--- src/rtl/window_fifo.sv ---
// First-word-fall-through sample buffer with occupancy count, thresholds, flush,
// sticky error flags and a registered random-access peek into the history window.
module window_fifo #(
  parameter int DEPTH_BITS = 3,
  parameter int DATA_WIDTH = 8,
  parameter int AF_LEVEL   = (1 << DEPTH_BITS) - 1,
  parameter int AE_LEVEL   = 1
) (
  input  logic                  clk,
  input  logic                  rst,
  input  logic                  flush,
  input  logic                  push,
  input  logic [DATA_WIDTH-1:0] val_in,
  input  logic                  pop,
  output logic [DATA_WIDTH-1:0] val_out,
  output logic                  full,
  output logic                  empty,
  output logic                  almost_full,
  output logic                  almost_empty,
  output logic [DEPTH_BITS:0]   count,
  input  logic [DEPTH_BITS-1:0] peek_idx,
  output logic [DATA_WIDTH-1:0] peek_out,
  output logic                  peek_valid,
  output logic                  overflow,
  output logic                  underflow
);

  localparam int DEPTH = 1 << DEPTH_BITS;
  localparam logic [DEPTH_BITS:0] FULL_CNT = (DEPTH_BITS + 1)'(DEPTH);
  localparam logic [DEPTH_BITS:0] AF_CNT   = (DEPTH_BITS + 1)'(AF_LEVEL);
  localparam logic [DEPTH_BITS:0] AE_CNT   = (DEPTH_BITS + 1)'(AE_LEVEL);

  logic [DATA_WIDTH-1:0] mem [DEPTH];
  logic [DEPTH_BITS-1:0] wr_ptr;
  logic [DEPTH_BITS-1:0] rd_ptr;
  logic [DEPTH_BITS-1:0] peek_addr;
  logic                  pop_ok;
  logic                  push_ok;

  assign full         = (count == FULL_CNT);
  assign empty        = (count == '0);
  assign almost_full  = (count >= AF_CNT);
  assign almost_empty = (count <= AE_CNT);
  assign val_out      = empty ? '0 : mem[rd_ptr];

  // A pop frees a slot in the same edge, so a full buffer still accepts a push alongside it.
  assign pop_ok    = pop && !empty && !flush;
  assign push_ok   = push && (!full || pop_ok) && !flush;
  assign peek_addr = rd_ptr + peek_idx;

  // NOTE: storage has no reset; only pointers and count define which words are live.
  always_ff @(posedge clk) begin
    if (push_ok) mem[wr_ptr] <= val_in;
  end

  // NOTE: all sequential state uses non-blocking assignments so every read sees pre-edge values.
  always_ff @(posedge clk or negedge rst) begin
    if (!rst) begin
      wr_ptr    <= '0;
      rd_ptr    <= '0;
      count     <= '0;
      overflow  <= 1'b0;
      underflow <= 1'b0;
    end else if (flush) begin
      wr_ptr    <= '0;
      rd_ptr    <= '0;
      count     <= '0;
      overflow  <= 1'b0;
      underflow <= 1'b0;
    end else begin
      if (push_ok) wr_ptr <= wr_ptr + 1'b1;
      if (pop_ok)  rd_ptr <= rd_ptr + 1'b1;
      case ({push_ok, pop_ok})
        2'b10:   count <= count + 1'b1;
        2'b01:   count <= count - 1'b1;
        default: count <= count;
      endcase
      if (push && full && !pop) overflow  <= 1'b1;
      if (pop && empty)         underflow <= 1'b1;
    end
  end

  // Peek samples pre-edge pointer and count, so this edge's push/pop is not reflected.
  always_ff @(posedge clk or negedge rst) begin
    if (!rst) begin
      peek_out   <= '0;
      peek_valid <= 1'b0;
    end else begin
      peek_out   <= mem[peek_addr];
      peek_valid <= !flush && ({1'b0, peek_idx} < count);
    end
  end

endmodule

--- config.mk ---
export PLATFORM = ihp-sg13g2
export DESIGN_NAME = window_fifo
export DESIGN_NICKNAME = d
export VERILOG_FILES = /design/src/rtl/window_fifo.sv
export SDC_FILE = /design/constraint.sdc
export NUM_CORES = 1
export LEC_CHECK = 0
export BUFFER_PORTS_ARGS = -buffer_cell sg13g2_buf_2
export CAP_MARGIN = 20
export CELL_PAD_IN_SITES_DETAIL_PLACEMENT = 0
export CELL_PAD_IN_SITES_GLOBAL_PLACEMENT = 1
export CORE_MARGIN = 24
export CORE_UTILIZATION = 45
export DETAILED_ROUTE_END_ITERATION = 8
export GPL_ROUTABILITY_DRIVEN = 0
export PLACE_DENSITY = 0.74
export SLEW_MARGIN = 20
export SYNTH_ARGS = -nofsm -noshare
export SYNTH_HDL_FRONTEND = slang
export SYNTH_SLANG_ARGS = --single-unit
--- constraint.sdc ---
create_clock -name clk -period 2.8 [get_ports clk]
set_input_delay 0.56 -clock clk [delete_from_list [all_inputs] [get_ports clk]]
set_output_delay 0.56 -clock clk [all_outputs]
set_load 0.01 [all_outputs]
==> impl_metrics.env, run 1 <==
export IMPL_violations="fanout limit"
export IMPL_hold_end="underflow$_DFFE_PN0P_"
export IMPL_finalNonFillerCells=564
export IMPL_fmax_mhz=477
export IMPL_nFillCells=1079
export IMPL_pwr_share_seq_pct=53.0
export IMPL_path_clk_slew_ns=0.03
export IMPL_clockBufferDepth=2
export IMPL_timing_rr_start="rd_ptr[2]$_DFFE_PN0P_"
export IMPL_vias=3613
export IMPL_min_delay_start="underflow$_DFFE_PN0P_"
export IMPL_final_core_util_pct=52.9
export IMPL_grt_start_max_net_pins=17
export IMPL_synthesis_area_sq_um=9090
export IMPL_ys_ff_latch=85
export IMPL_num_antenna_cells=0
export IMPL_cts_buffers=17
export IMPL_synthCells=447
export IMPL_grt_pass1_wl_mm=27.8
export IMPL_min_period_ns=2.10
export IMPL_cp_end_kind="primary output"
export IMPL_status="finished, violations left"
export IMPL_reg2reg_slack_ns=0.87
export IMPL_whs_ns=0.282
export IMPL_post_cts_setup_buffers=0
export IMPL_power_density_nw_per_um2=361
export IMPL_taps=0
export IMPL_routed_wl_mm=18.0
export IMPL_yosysSeqAreaShare_pct=45.8
export IMPL_rsz0062_at_grt="false"
export IMPL_slowest_delay_ns=0.39
export IMPL_p_sw_mw=0.714
export IMPL_path_max_fanout=8
export IMPL_worstSkewPairLatency_ns=0.30
export IMPL_worst_slew_pin_slew_ns=0.432
export IMPL_pin_count=43
export IMPL_placementRows=36
export IMPL_leakage_nw=625
export IMPL_yosysWarnings=1
export IMPL_period_share_pct=74.9
export IMPL_critical_path_slowest_cell="buf_1"
export IMPL_wl_metal3_mm=7.92
export IMPL_grt_util_all_layers_pct=6.90
export IMPL_placed_cell_area_sq_um=9420
export IMPL_required_ns=2.24
export IMPL_cts_sinks=85
export IMPL_switching_share_pct=19.3
export IMPL_drtIter0Drc=236
export IMPL_cts_root_buf="buf_8"
export IMPL_fp_dieW_um=190
export IMPL_slew_headroom_pct=82.8
export IMPL_dp_hpwl_mm=13.1
export IMPL_first_pass_iters=4
export IMPL_ir_worst_vdd_uv=3410
export IMPL_drv_fanout=1
export IMPL_setup_tns_ns=0
export IMPL_design_area_sq_um=10200
export IMPL_drv_cap=0
export IMPL_setup_viol=0
export IMPL_detail_route_antenna_nets=0
export IMPL_drc=0
export IMPL_critPathLaunchType="register"
export IMPL_htreeDepth=4
export IMPL_drive_gt1_share_pct=12.8
export IMPL_regArea_sq_um=4160
export IMPL_multi_input_area_sq_um=4080
export IMPL_die_height_um=190
export IMPL_wl_metal4_um=676
export IMPL_nets=571
export IMPL_reg2reg_depth=8
export IMPL_synthDistinctLibCells=33
export IMPL_place_ws_ns=0.851
export IMPL_ctsResizeCount=0
export IMPL_place_inst=536
export IMPL_hold_buffers=0
export IMPL_synth_top_cell_by_area="dfrbpq_1"
export IMPL_path_class="reg2out"
export IMPL_worstPathArrival_ns=1.54
export IMPL_vias_per_cell=6.41
export IMPL_cts_tree="built"
export IMPL_grt_antenna_before_repair=0
export IMPL_min_delay_path_depth=2
export IMPL_synth_top_area_share_pct=45.8
export IMPL_synth_area_leaders="dfrbpq_1, mux2_1, mux4_1"
export IMPL_clkPwrFrac_pct=34.3
export IMPL_start_util_pct=47.0
export IMPL_p_int_mw=2.98
export IMPL_grt_overflow_total=0
export IMPL_fin_worst_skew_ns=0.00588
export IMPL_crit_chain="buf_1 -> mux4_1 -> nand2_1 -> a21oi_1 -> buf_2"
export IMPL_grt_pass1_vias=3808
export IMPL_total_power_mw=3.70
export IMPL_setup_ws_ns=0.702
export IMPL_postSynthAreaPerCell_sq_um=20.3
export IMPL_holdCritPathClass="reg2reg"
export IMPL_routedWlPerCell_um=31.9
export IMPL_wl_metal2_mm=9.37
export IMPL_io_buffers=42
export IMPL_slew_viol_final=0
export IMPL_hold_violations=0
export IMPL_synthFlopType="dfrbpq_1"
export IMPL_core_area_sq_um=19300
export IMPL_area_growth_synth_to_final_pct=12.5
export IMPL_die_area_sq_um=36200
export IMPL_p_comb_share_pct=12.7
export IMPL_r2r_end="peek_out[6]$_DFF_PN0_"
## synth_stat cells, types with 12 or more instances
| cell | n |
|---|---|
| buf_8 | 16 |
| and3_1 | 28 |
| dfrbpq_1 | 85 |
| nand2_1 | 14 |
| buf_2 | 12 |
| a21oi_1 | 19 |
| mux4_1 | 16 |
| nand2b_1 | 12 |
| mux2_1 | 66 |
| nor2_1 | 14 |
| buf_1 | 18 |
| nand3_1 | 61 |
## worst max-delay path, delay by kind of cell (launching register included)
kind,cells,cell delay [ns]
AO/OA/AOI/OAI,1,0.10
multiplexers,1,0.33
buffers and inverters,2,0.50
AND/OR/NAND/NOR,1,0.05
flip-flops,1,0.26
## state kept, by name (all words and copies together) (netlist names)
name,cells
peek_valid,1
mem,64
peek_out,8
underflow,1
rd_ptr,3
overflow,1
count,4
wr_ptr,3
## layer usage
metal,up-vias,GRT usage (%),share of wire [%]
Metal5,-,0,0
Metal4,0,0.0738,3.8
Metal3,107,11.0,44
Metal2,1656,17.2,52
Metal1,1850,-,-
## final cells by class
cell class,count,share of cell area (%)
clock buffer,17,7.32
clock inverter,11,0.585
inverter,6,0.319
multi-input combinational,298,39.9
sequential,85,40.7
tie,64,4.54
timing repair buffer,83,6.65
## power groups by stage
stage	combinational, mW	clock (mW)	sequential (mW)
global placement	0.459	0	1.97
finish	0.469	1.27	1.96
CTS	0.474	1.29	1.96
floorplan	0.353	0	1.94
detailed placement	0.469	0	1.97
global route	0.520	1.34	1.98
## placed cells by master (no fill, tap or decap), types with 17 or more instances in the layout
cell type,synthesis,final
dfrbpq_1,85,85
mux2_1,66,66
tiehi,1,64
nand3_1,61,61
buf_2,12,43
buf_1,18,40
and3_1,28,28
a21oi_1,19,19
inv_1,6,17
## how the worst max path moves through the flow
| stage | startpoint | to | slack (ns) |
|---|---|---|---|
| CTS | rd_ptr[2]$_DFFE_PN0P_ | val_out[1] | 0.68 |
| floorplan | pop | mem[1][0]$_DFFE_PP_ | 1.32 |
| finish | rd_ptr[2]$_DFFE_PN0P_ | val_out[1] | 0.70 |
| global placement | peek_idx[0] | peek_out[7]$_DFF_PN0_ | 0.90 |
| global route | rd_ptr[2]$_DFFE_PN0P_ | val_out[1] | 0.60 |
| detailed placement | peek_idx[1] | peek_out[7]$_DFF_PN0_ | 0.85 |
## cell families (layout without fill, tap and decap cells)
group,after synthesis,count (layout),share of synthesized area (%)
compound gates,30,30,3.07
xor+xnor,11,11,1.76
buf+inv,63,117,9.24
flops,85,85,45.8
mux,82,82,19.9
other cells,1,64,0.0798
simple gates,175,175,20.2
(Power assumes the default switching activity.)
==> inputs of run 2 (changes only) <==
--- a/config.mk
+++ b/config.mk
@@ -13,7 +13,7 @@
 export CORE_UTILIZATION = 45
 export DETAILED_ROUTE_END_ITERATION = 8
 export GPL_ROUTABILITY_DRIVEN = 0
-export PLACE_DENSITY = 0.74
+export PLACE_DENSITY = 0.77
 export SLEW_MARGIN = 20
 export SYNTH_ARGS = -nofsm -noshare
 export SYNTH_HDL_FRONTEND = slang
==> constraint.sdc (replaced) <==
create_clock -name clk -period 1.9 [get_ports clk]
set_input_delay 0.38 -clock clk [delete_from_list [all_inputs] [get_ports clk]]
set_output_delay 0.38 -clock clk [all_outputs]
set_load 0.01 [all_outputs]
==> run 2 against run 1 <==
  * The flow still finishes with violations (fanout limit)
  * First-iteration DRC count shrank 3.8%
  * Cell area rose by 0.78%
  * Utilization increased by 0.41 points
  * Register-to-register slack worse by 0.48 ns
  * Sequential cell count did not move
  * Cell count rose by 1.6%
  * Clock-buffer cell count did not move
  * Setup slack got worse by 0.58 ns
  * Routed wire length increased by 0.87%
  * Critical path type unchanged
  * Highest routed layer unchanged
==> impl_metrics.env, run 2 (synthesis results as in run 1) <==
export IMPL_hold_buffers=0
export IMPL_place_ws_ns=0.257
export IMPL_vias=3710
export IMPL_clockBufferDepth=2
export IMPL_cpMostUsedCell="buf_2"
export IMPL_fin_worst_skew_ns=0.00801
export IMPL_taps=0
export IMPL_critPathLaunchType="register"
export IMPL_status="finished, violations left"
export IMPL_largest_reg_flops=64
export IMPL_die_area_sq_um=36200
export IMPL_fp_dieW_um=190
export IMPL_reg2reg_slack_ns=0.39
export IMPL_ir_worst_vdd_uv=5480
export IMPL_r2r_end="mem[5][7]$_DFFE_PP_"
export IMPL_grt_pass1_vias=3891
export IMPL_fmax_mhz=561
export IMPL_worst_slew_pin_slew_ns=0.395
export IMPL_setup_ws_ns=0.119
export IMPL_crit_family="buffers and inverters"
export IMPL_cp_end_kind="primary output"
export IMPL_grt_pass1_wl_mm=27.8
export IMPL_leakage_nw=622
export IMPL_io_buffers=42
export IMPL_setup_viol=0
export IMPL_num_antenna_cells=0
export IMPL_path_max_fanout=8
export IMPL_setup_tns_ns=0
export IMPL_worstSkewPairLatency_ns=0.30
export IMPL_die_height_um=190
export IMPL_pin_count=43
export IMPL_path_buf_inv=3
export IMPL_crit_chain="buf_2 -> buf_1 -> mux4_1 -> nand2_1 -> a21oi_1 -> buf_2"
export IMPL_dp_hpwl_mm=13.3
export IMPL_drv_fanout=1
export IMPL_core_area_sq_um=19300
export IMPL_grt_antenna_before_repair=0
export IMPL_first_pass_iters=4
export IMPL_path_clk_slew_ns=0.03
export IMPL_drtIter0Drc=227
export IMPL_placementRows=36
export IMPL_final_cell_mix="dfrbpq_1, mux2_1, tiehi, nand3_1, buf_2"
export IMPL_area_growth_synth_to_final_pct=13.4
export IMPL_htreeDepth=4
export IMPL_hold_violations=0
export IMPL_reg2reg_depth=5
export IMPL_drv_cap=0
export IMPL_cts_tree="built"
export IMPL_top_register="mem"
export IMPL_path_class="reg2out"
export IMPL_holdCritPathClass="in2reg"
export IMPL_routedWlPerCell_um=31.6
export IMPL_post_cts_setup_buffers=0
export IMPL_vias_per_cell=6.47
export IMPL_min_period_ns=1.78
export IMPL_top_regs="mem: 64 flops, peek_out: 8 flops, count: 4 flops"
export IMPL_rsz0062_at_grt="false"
export IMPL_cts_buffers=17
export IMPL_drc=0
export IMPL_critical_path_slowest_cell="mux4_1"
export IMPL_slowest_delay_ns=0.25
export IMPL_crit_start="rd_ptr[2]$_DFFE_PN0P_"
export IMPL_ctsResizeCount=0
export IMPL_routed_wl_mm=18.1
export IMPL_drive_gt1_share_pct=14.0
export IMPL_nets=580
export IMPL_cts_sinks=85
export IMPL_critical_path_cell_count=6
export IMPL_required_ns=1.52
export IMPL_power_density_nw_per_um2=528
export IMPL_slew_headroom_pct=84.2
export IMPL_timing_rr_start="count[2]$_DFFE_PN0P_"
export IMPL_grt_start_max_net_pins=17
export IMPL_detail_route_antenna_nets=0
export IMPL_whs_ns=0.278
export IMPL_endpoint="val_out[6]"
export IMPL_worstPathArrival_ns=1.40
export IMPL_violations="fanout limit"
export IMPL_final_common_cell="dfrbpq_1"
export IMPL_cts_root_buf="buf_8"
export IMPL_grt_util_all_layers_pct=6.95
export IMPL_slew_viol_final=0
export IMPL_period_share_pct=93.8
export IMPL_grt_overflow_total=0
export IMPL_start_util_pct=47.0
[run 2: worst min-delay path by stage]
stage / from / endpoint / slack, ns / cells after the start
after CTS: flush / wr_ptr[1]$_DFFE_PN0P_ / 0.26 / 2
final: flush / wr_ptr[1]$_DFFE_PN0P_ / 0.28 / 2
after global placement: underflow$_DFFE_PN0P_ / underflow$_DFFE_PN0P_ / 0.27 / 2
after detailed placement: underflow$_DFFE_PN0P_ / underflow$_DFFE_PN0P_ / 0.27 / 2
after global routing: flush / wr_ptr[1]$_DFFE_PN0P_ / 0.25 / 2
after floorplan: wr_ptr[0]$_DFFE_PN0P_ / wr_ptr[0]$_DFFE_PN0P_ / 0.29 / 2
[run 2: through the flow]
step | power [mW] | cells | instance area, sq um | util (%)
after floorplan | 3.38 | 510 | 9550 | -
after global placement | 3.58 | 545 | 9500 | 49.2
after detailed placement | 3.60 | 545 | 9500 | 49.2
after CTS | 5.49 | 573 | 10300 | 53.3
after global routing | 5.65 | 573 | 10300 | 53.3
final | 5.45 | 573 | 10300 | 53.3
[run 2: cell type report]
class / instances / area, sq um
Clock buffer: 17 / 749
Multi-Input combinational cell: 298 / 4080
Fill cell: 1077 / 9020
Inverter: 6 / 32.7
Sequential cell: 85 / 4160
Clock inverter: 11 / 59.9
Tie cell: 64 / 464
Timing Repair Buffer: 92 / 760
[run 2: report_power, final]
part | total [mW] | internal [mW] | switching (mW)
registers | 2.89 | 2.76 | 0.130
clock network | 1.87 | 1.28 | 0.591
logic | 0.690 | 0.361 | 0.328
[run 2: per-layer routing]
metal / track usage (%) / wire, um
Metal3: 11.1 / 8100
Metal5: 0 / 0
Metal2: 17.4 / 9530
Metal4: 0.0492 / 482
==> inputs of run 3 (changes only) <==
--- a/config.mk
+++ b/config.mk
@@ -14,6 +14,7 @@
 export DETAILED_ROUTE_END_ITERATION = 8
 export GPL_ROUTABILITY_DRIVEN = 0
 export PLACE_DENSITY = 0.77
+export RECOVER_POWER = 100
 export SLEW_MARGIN = 20
 export SYNTH_ARGS = -nofsm -noshare
 export SYNTH_HDL_FRONTEND = slang
==> run 3 against run 2 <==
  * The flow still finishes with violations (fanout limit)
  * Worst hold slack lost 0.010 ns
  * Setup slack gained 0.011 ns
  * Via count shrank 0.19%
  * Routed wire length shrank 0.43%
  * Cell area shrank 1.5%
  * Register-to-register slack lost 0.04 ns
  * Cell count is the same
  * Clock power is essentially flat
  * Sequential share of layout area grew 0.62 points
  * Fmax grew 0.62%
  * Clock skew shrank 0.00055 ns
  * Sequential power is essentially flat
  * Critical path type unchanged
  * Critical endpoint unchanged
==> impl_metrics.env, run 3 (synthesis results as in run 1) <==
export IMPL_nets=580
export IMPL_period_share_pct=93.2
export IMPL_drv_fanout=1
export IMPL_reg2reg_slack_ns=0.35
export IMPL_slew_viol_final=0
export IMPL_cts_buffers=17
export IMPL_slew_headroom_pct=83.9
export IMPL_routedWlPerCell_um=31.5
export IMPL_hold_violations=0
export IMPL_first_pass_iters=4
export IMPL_power_density_nw_per_um2=533
export IMPL_taps=0
export IMPL_largest_reg_flops=64
export IMPL_path_max_fanout=8
export IMPL_drtIter0Drc=230
export IMPL_min_period_ns=1.77
export IMPL_r2r_end="mem[2][5]$_DFFE_PP_"
export IMPL_crit_chain="buf_2 -> buf_1 -> mux4_1 -> nand2b_1 -> a21oi_1 -> buf_2"
export IMPL_worstPathArrival_ns=1.39
export IMPL_timing_rr_start="count[2]$_DFFE_PN0P_"
export IMPL_detail_route_antenna_nets=0
export IMPL_path_clk_slew_ns=0.03
export IMPL_setup_tns_ns=0
export IMPL_vias_per_cell=6.46
export IMPL_nFillCells=1099
export IMPL_core_area_sq_um=19300
export IMPL_leakage_nw=627
export IMPL_area_growth_synth_to_final_pct=11.7
export IMPL_die_area_sq_um=36200
export IMPL_placementRows=36
export IMPL_post_cts_setup_buffers=0
export IMPL_critPathLaunchType="register"
export IMPL_routed_wl_mm=18.0
export IMPL_setup_ws_ns=0.130
export IMPL_dp_hpwl_mm=13.3
export IMPL_final_common_cell="dfrbpq_1"
export IMPL_top_regs="mem: 64 flops, peek_out: 8 flops, count: 4 flops"
export IMPL_cpMostUsedCell="buf_2"
export IMPL_critical_path_slowest_cell="mux4_1"
export IMPL_io_buffers=42
export IMPL_ir_worst_vdd_uv=5460
export IMPL_cts_tree="built"
export IMPL_final_cell_mix="dfrbpq_1, buf_1, mux2_1, tiehi, nand3_1"
export IMPL_num_antenna_cells=0
export IMPL_hold_end="wr_ptr[1]$_DFFE_PN0P_"
export IMPL_fin_worst_skew_ns=0.00746
export IMPL_place_ws_ns=0.257
export IMPL_grt_pass1_vias=3891
export IMPL_pin_count=43
export IMPL_worst_slew_pin_slew_ns=0.404
export IMPL_grt_overflow_total=0
export IMPL_min_delay_path_depth=2
export IMPL_status="finished, violations left"
export IMPL_htreeDepth=4
export IMPL_top_register="mem"
export IMPL_violations="fanout limit"
export IMPL_required_ns=1.52
export IMPL_holdCritPathClass="in2reg"
export IMPL_grt_start_max_net_pins=17
export IMPL_start_util_pct=47.0
export IMPL_die_height_um=190
export IMPL_fp_dieW_um=190
export IMPL_cts_sinks=85
export IMPL_path_class="reg2out"
export IMPL_grt_util_all_layers_pct=6.95
export IMPL_wl_metal3_mm=8.03
export IMPL_drc=0
export IMPL_vias=3703
export IMPL_wl_metal2_mm=9.51
export IMPL_ctsResizeCount=0
export IMPL_drv_cap=0
export IMPL_total_power_mw=5.41
export IMPL_setup_viol=0
export IMPL_drive_gt1_share_pct=6.81
export IMPL_grt_pass1_wl_mm=27.8
export IMPL_cts_root_buf="buf_8"
export IMPL_clockBufferDepth=2
export IMPL_wl_metal4_um=503
export IMPL_hold_buffers=0
export IMPL_fmax_mhz=565
export IMPL_reg2reg_depth=6
export IMPL_slowest_delay_ns=0.25
export IMPL_grt_antenna_before_repair=0
export IMPL_min_delay_start="flush"
export IMPL_rsz0062_at_grt="false"
export IMPL_cp_end_kind="primary output"
export IMPL_worstSkewPairLatency_ns=0.30
==> run 3: cell count changes in the layout (fill, tap and decap cells not counted) <==
cell / delta
or2_2: -1
nor4_2: -9
buf_2: -31
nor4_1: +9
or2_1: +1
buf_1: +31
==> run 3: power breakdown <==
part | total (mW) | switching (mW) | internal [mW]
Combinational | 0.654 | 0.319 | 0.335
Clock | 1.87 | 0.591 | 1.28
Sequential | 2.89 | 0.130 | 2.76
Total | 5.41 | 1.04 | 4.37
==> run 3: how the worst max path moves through the flow <==
stage | from | to | slack, ns | cells past startpoint
finish | rd_ptr[2]$_DFFE_PN0P_ | val_out[6] | 0.13 | 6
global route | rd_ptr[2]$_DFFE_PN0P_ | val_out[6] | 0.01 | 6
CTS | rd_ptr[2]$_DFFE_PN0P_ | val_out[6] | 0.09 | 6
detailed placement | pop | mem[5][2]$_DFFE_PP_ | 0.26 | 5
global placement | pop | mem[5][4]$_DFFE_PP_ | 0.28 | 5
floorplan | pop | mem[1][0]$_DFFE_PP_ | 0.60 | 7
==> run 3: cell type report <==
type                            instances  area (sq um)  area share [%]
Clock inverter                         11          59.9           0.589
Clock buffer                           17           749            7.38
Multi-Input combinational cell        298          3980            39.2
Sequential cell                        85          4160            41.0
Tie cell                               64           464            4.57
Timing Repair Buffer                   92           704            6.93
Inverter                                6          32.7           0.322
==> run 3: worst max-delay path, delay by kind of cell, from the launching register on <==
kind            cells  cell delay, ns
compound gates      1            0.07
buf+inv             3            0.50
flops               1            0.23
mux                 1            0.25
simple gates        1            0.05
==> run 3: routing by layer <==
| metal | up-vias | global-route usage [%] | part of all wire (%) |
|---|---|---|---|
| Metal1 | 1866 | - | - |
| Metal3 | 102 | 11.1 | 44 |
| Metal4 | 2 | 0.0492 | 2.8 |
| Metal2 | 1733 | 17.4 | 53 |
| Metal5 | - | 0 | 0.028 |
==> run 3: per-stage QoR <==
step	hold WS (ns)	area [sq um]	util (%)	std cells
after floorplan	0.286	9550	-	510
after global placement	0.272	9500	49.2	545
after detailed placement	0.274	9500	49.2	545
after CTS	0.255	10300	53.3	573
after global routing	0.240	10200	52.5	573
final	0.268	10200	52.5	573
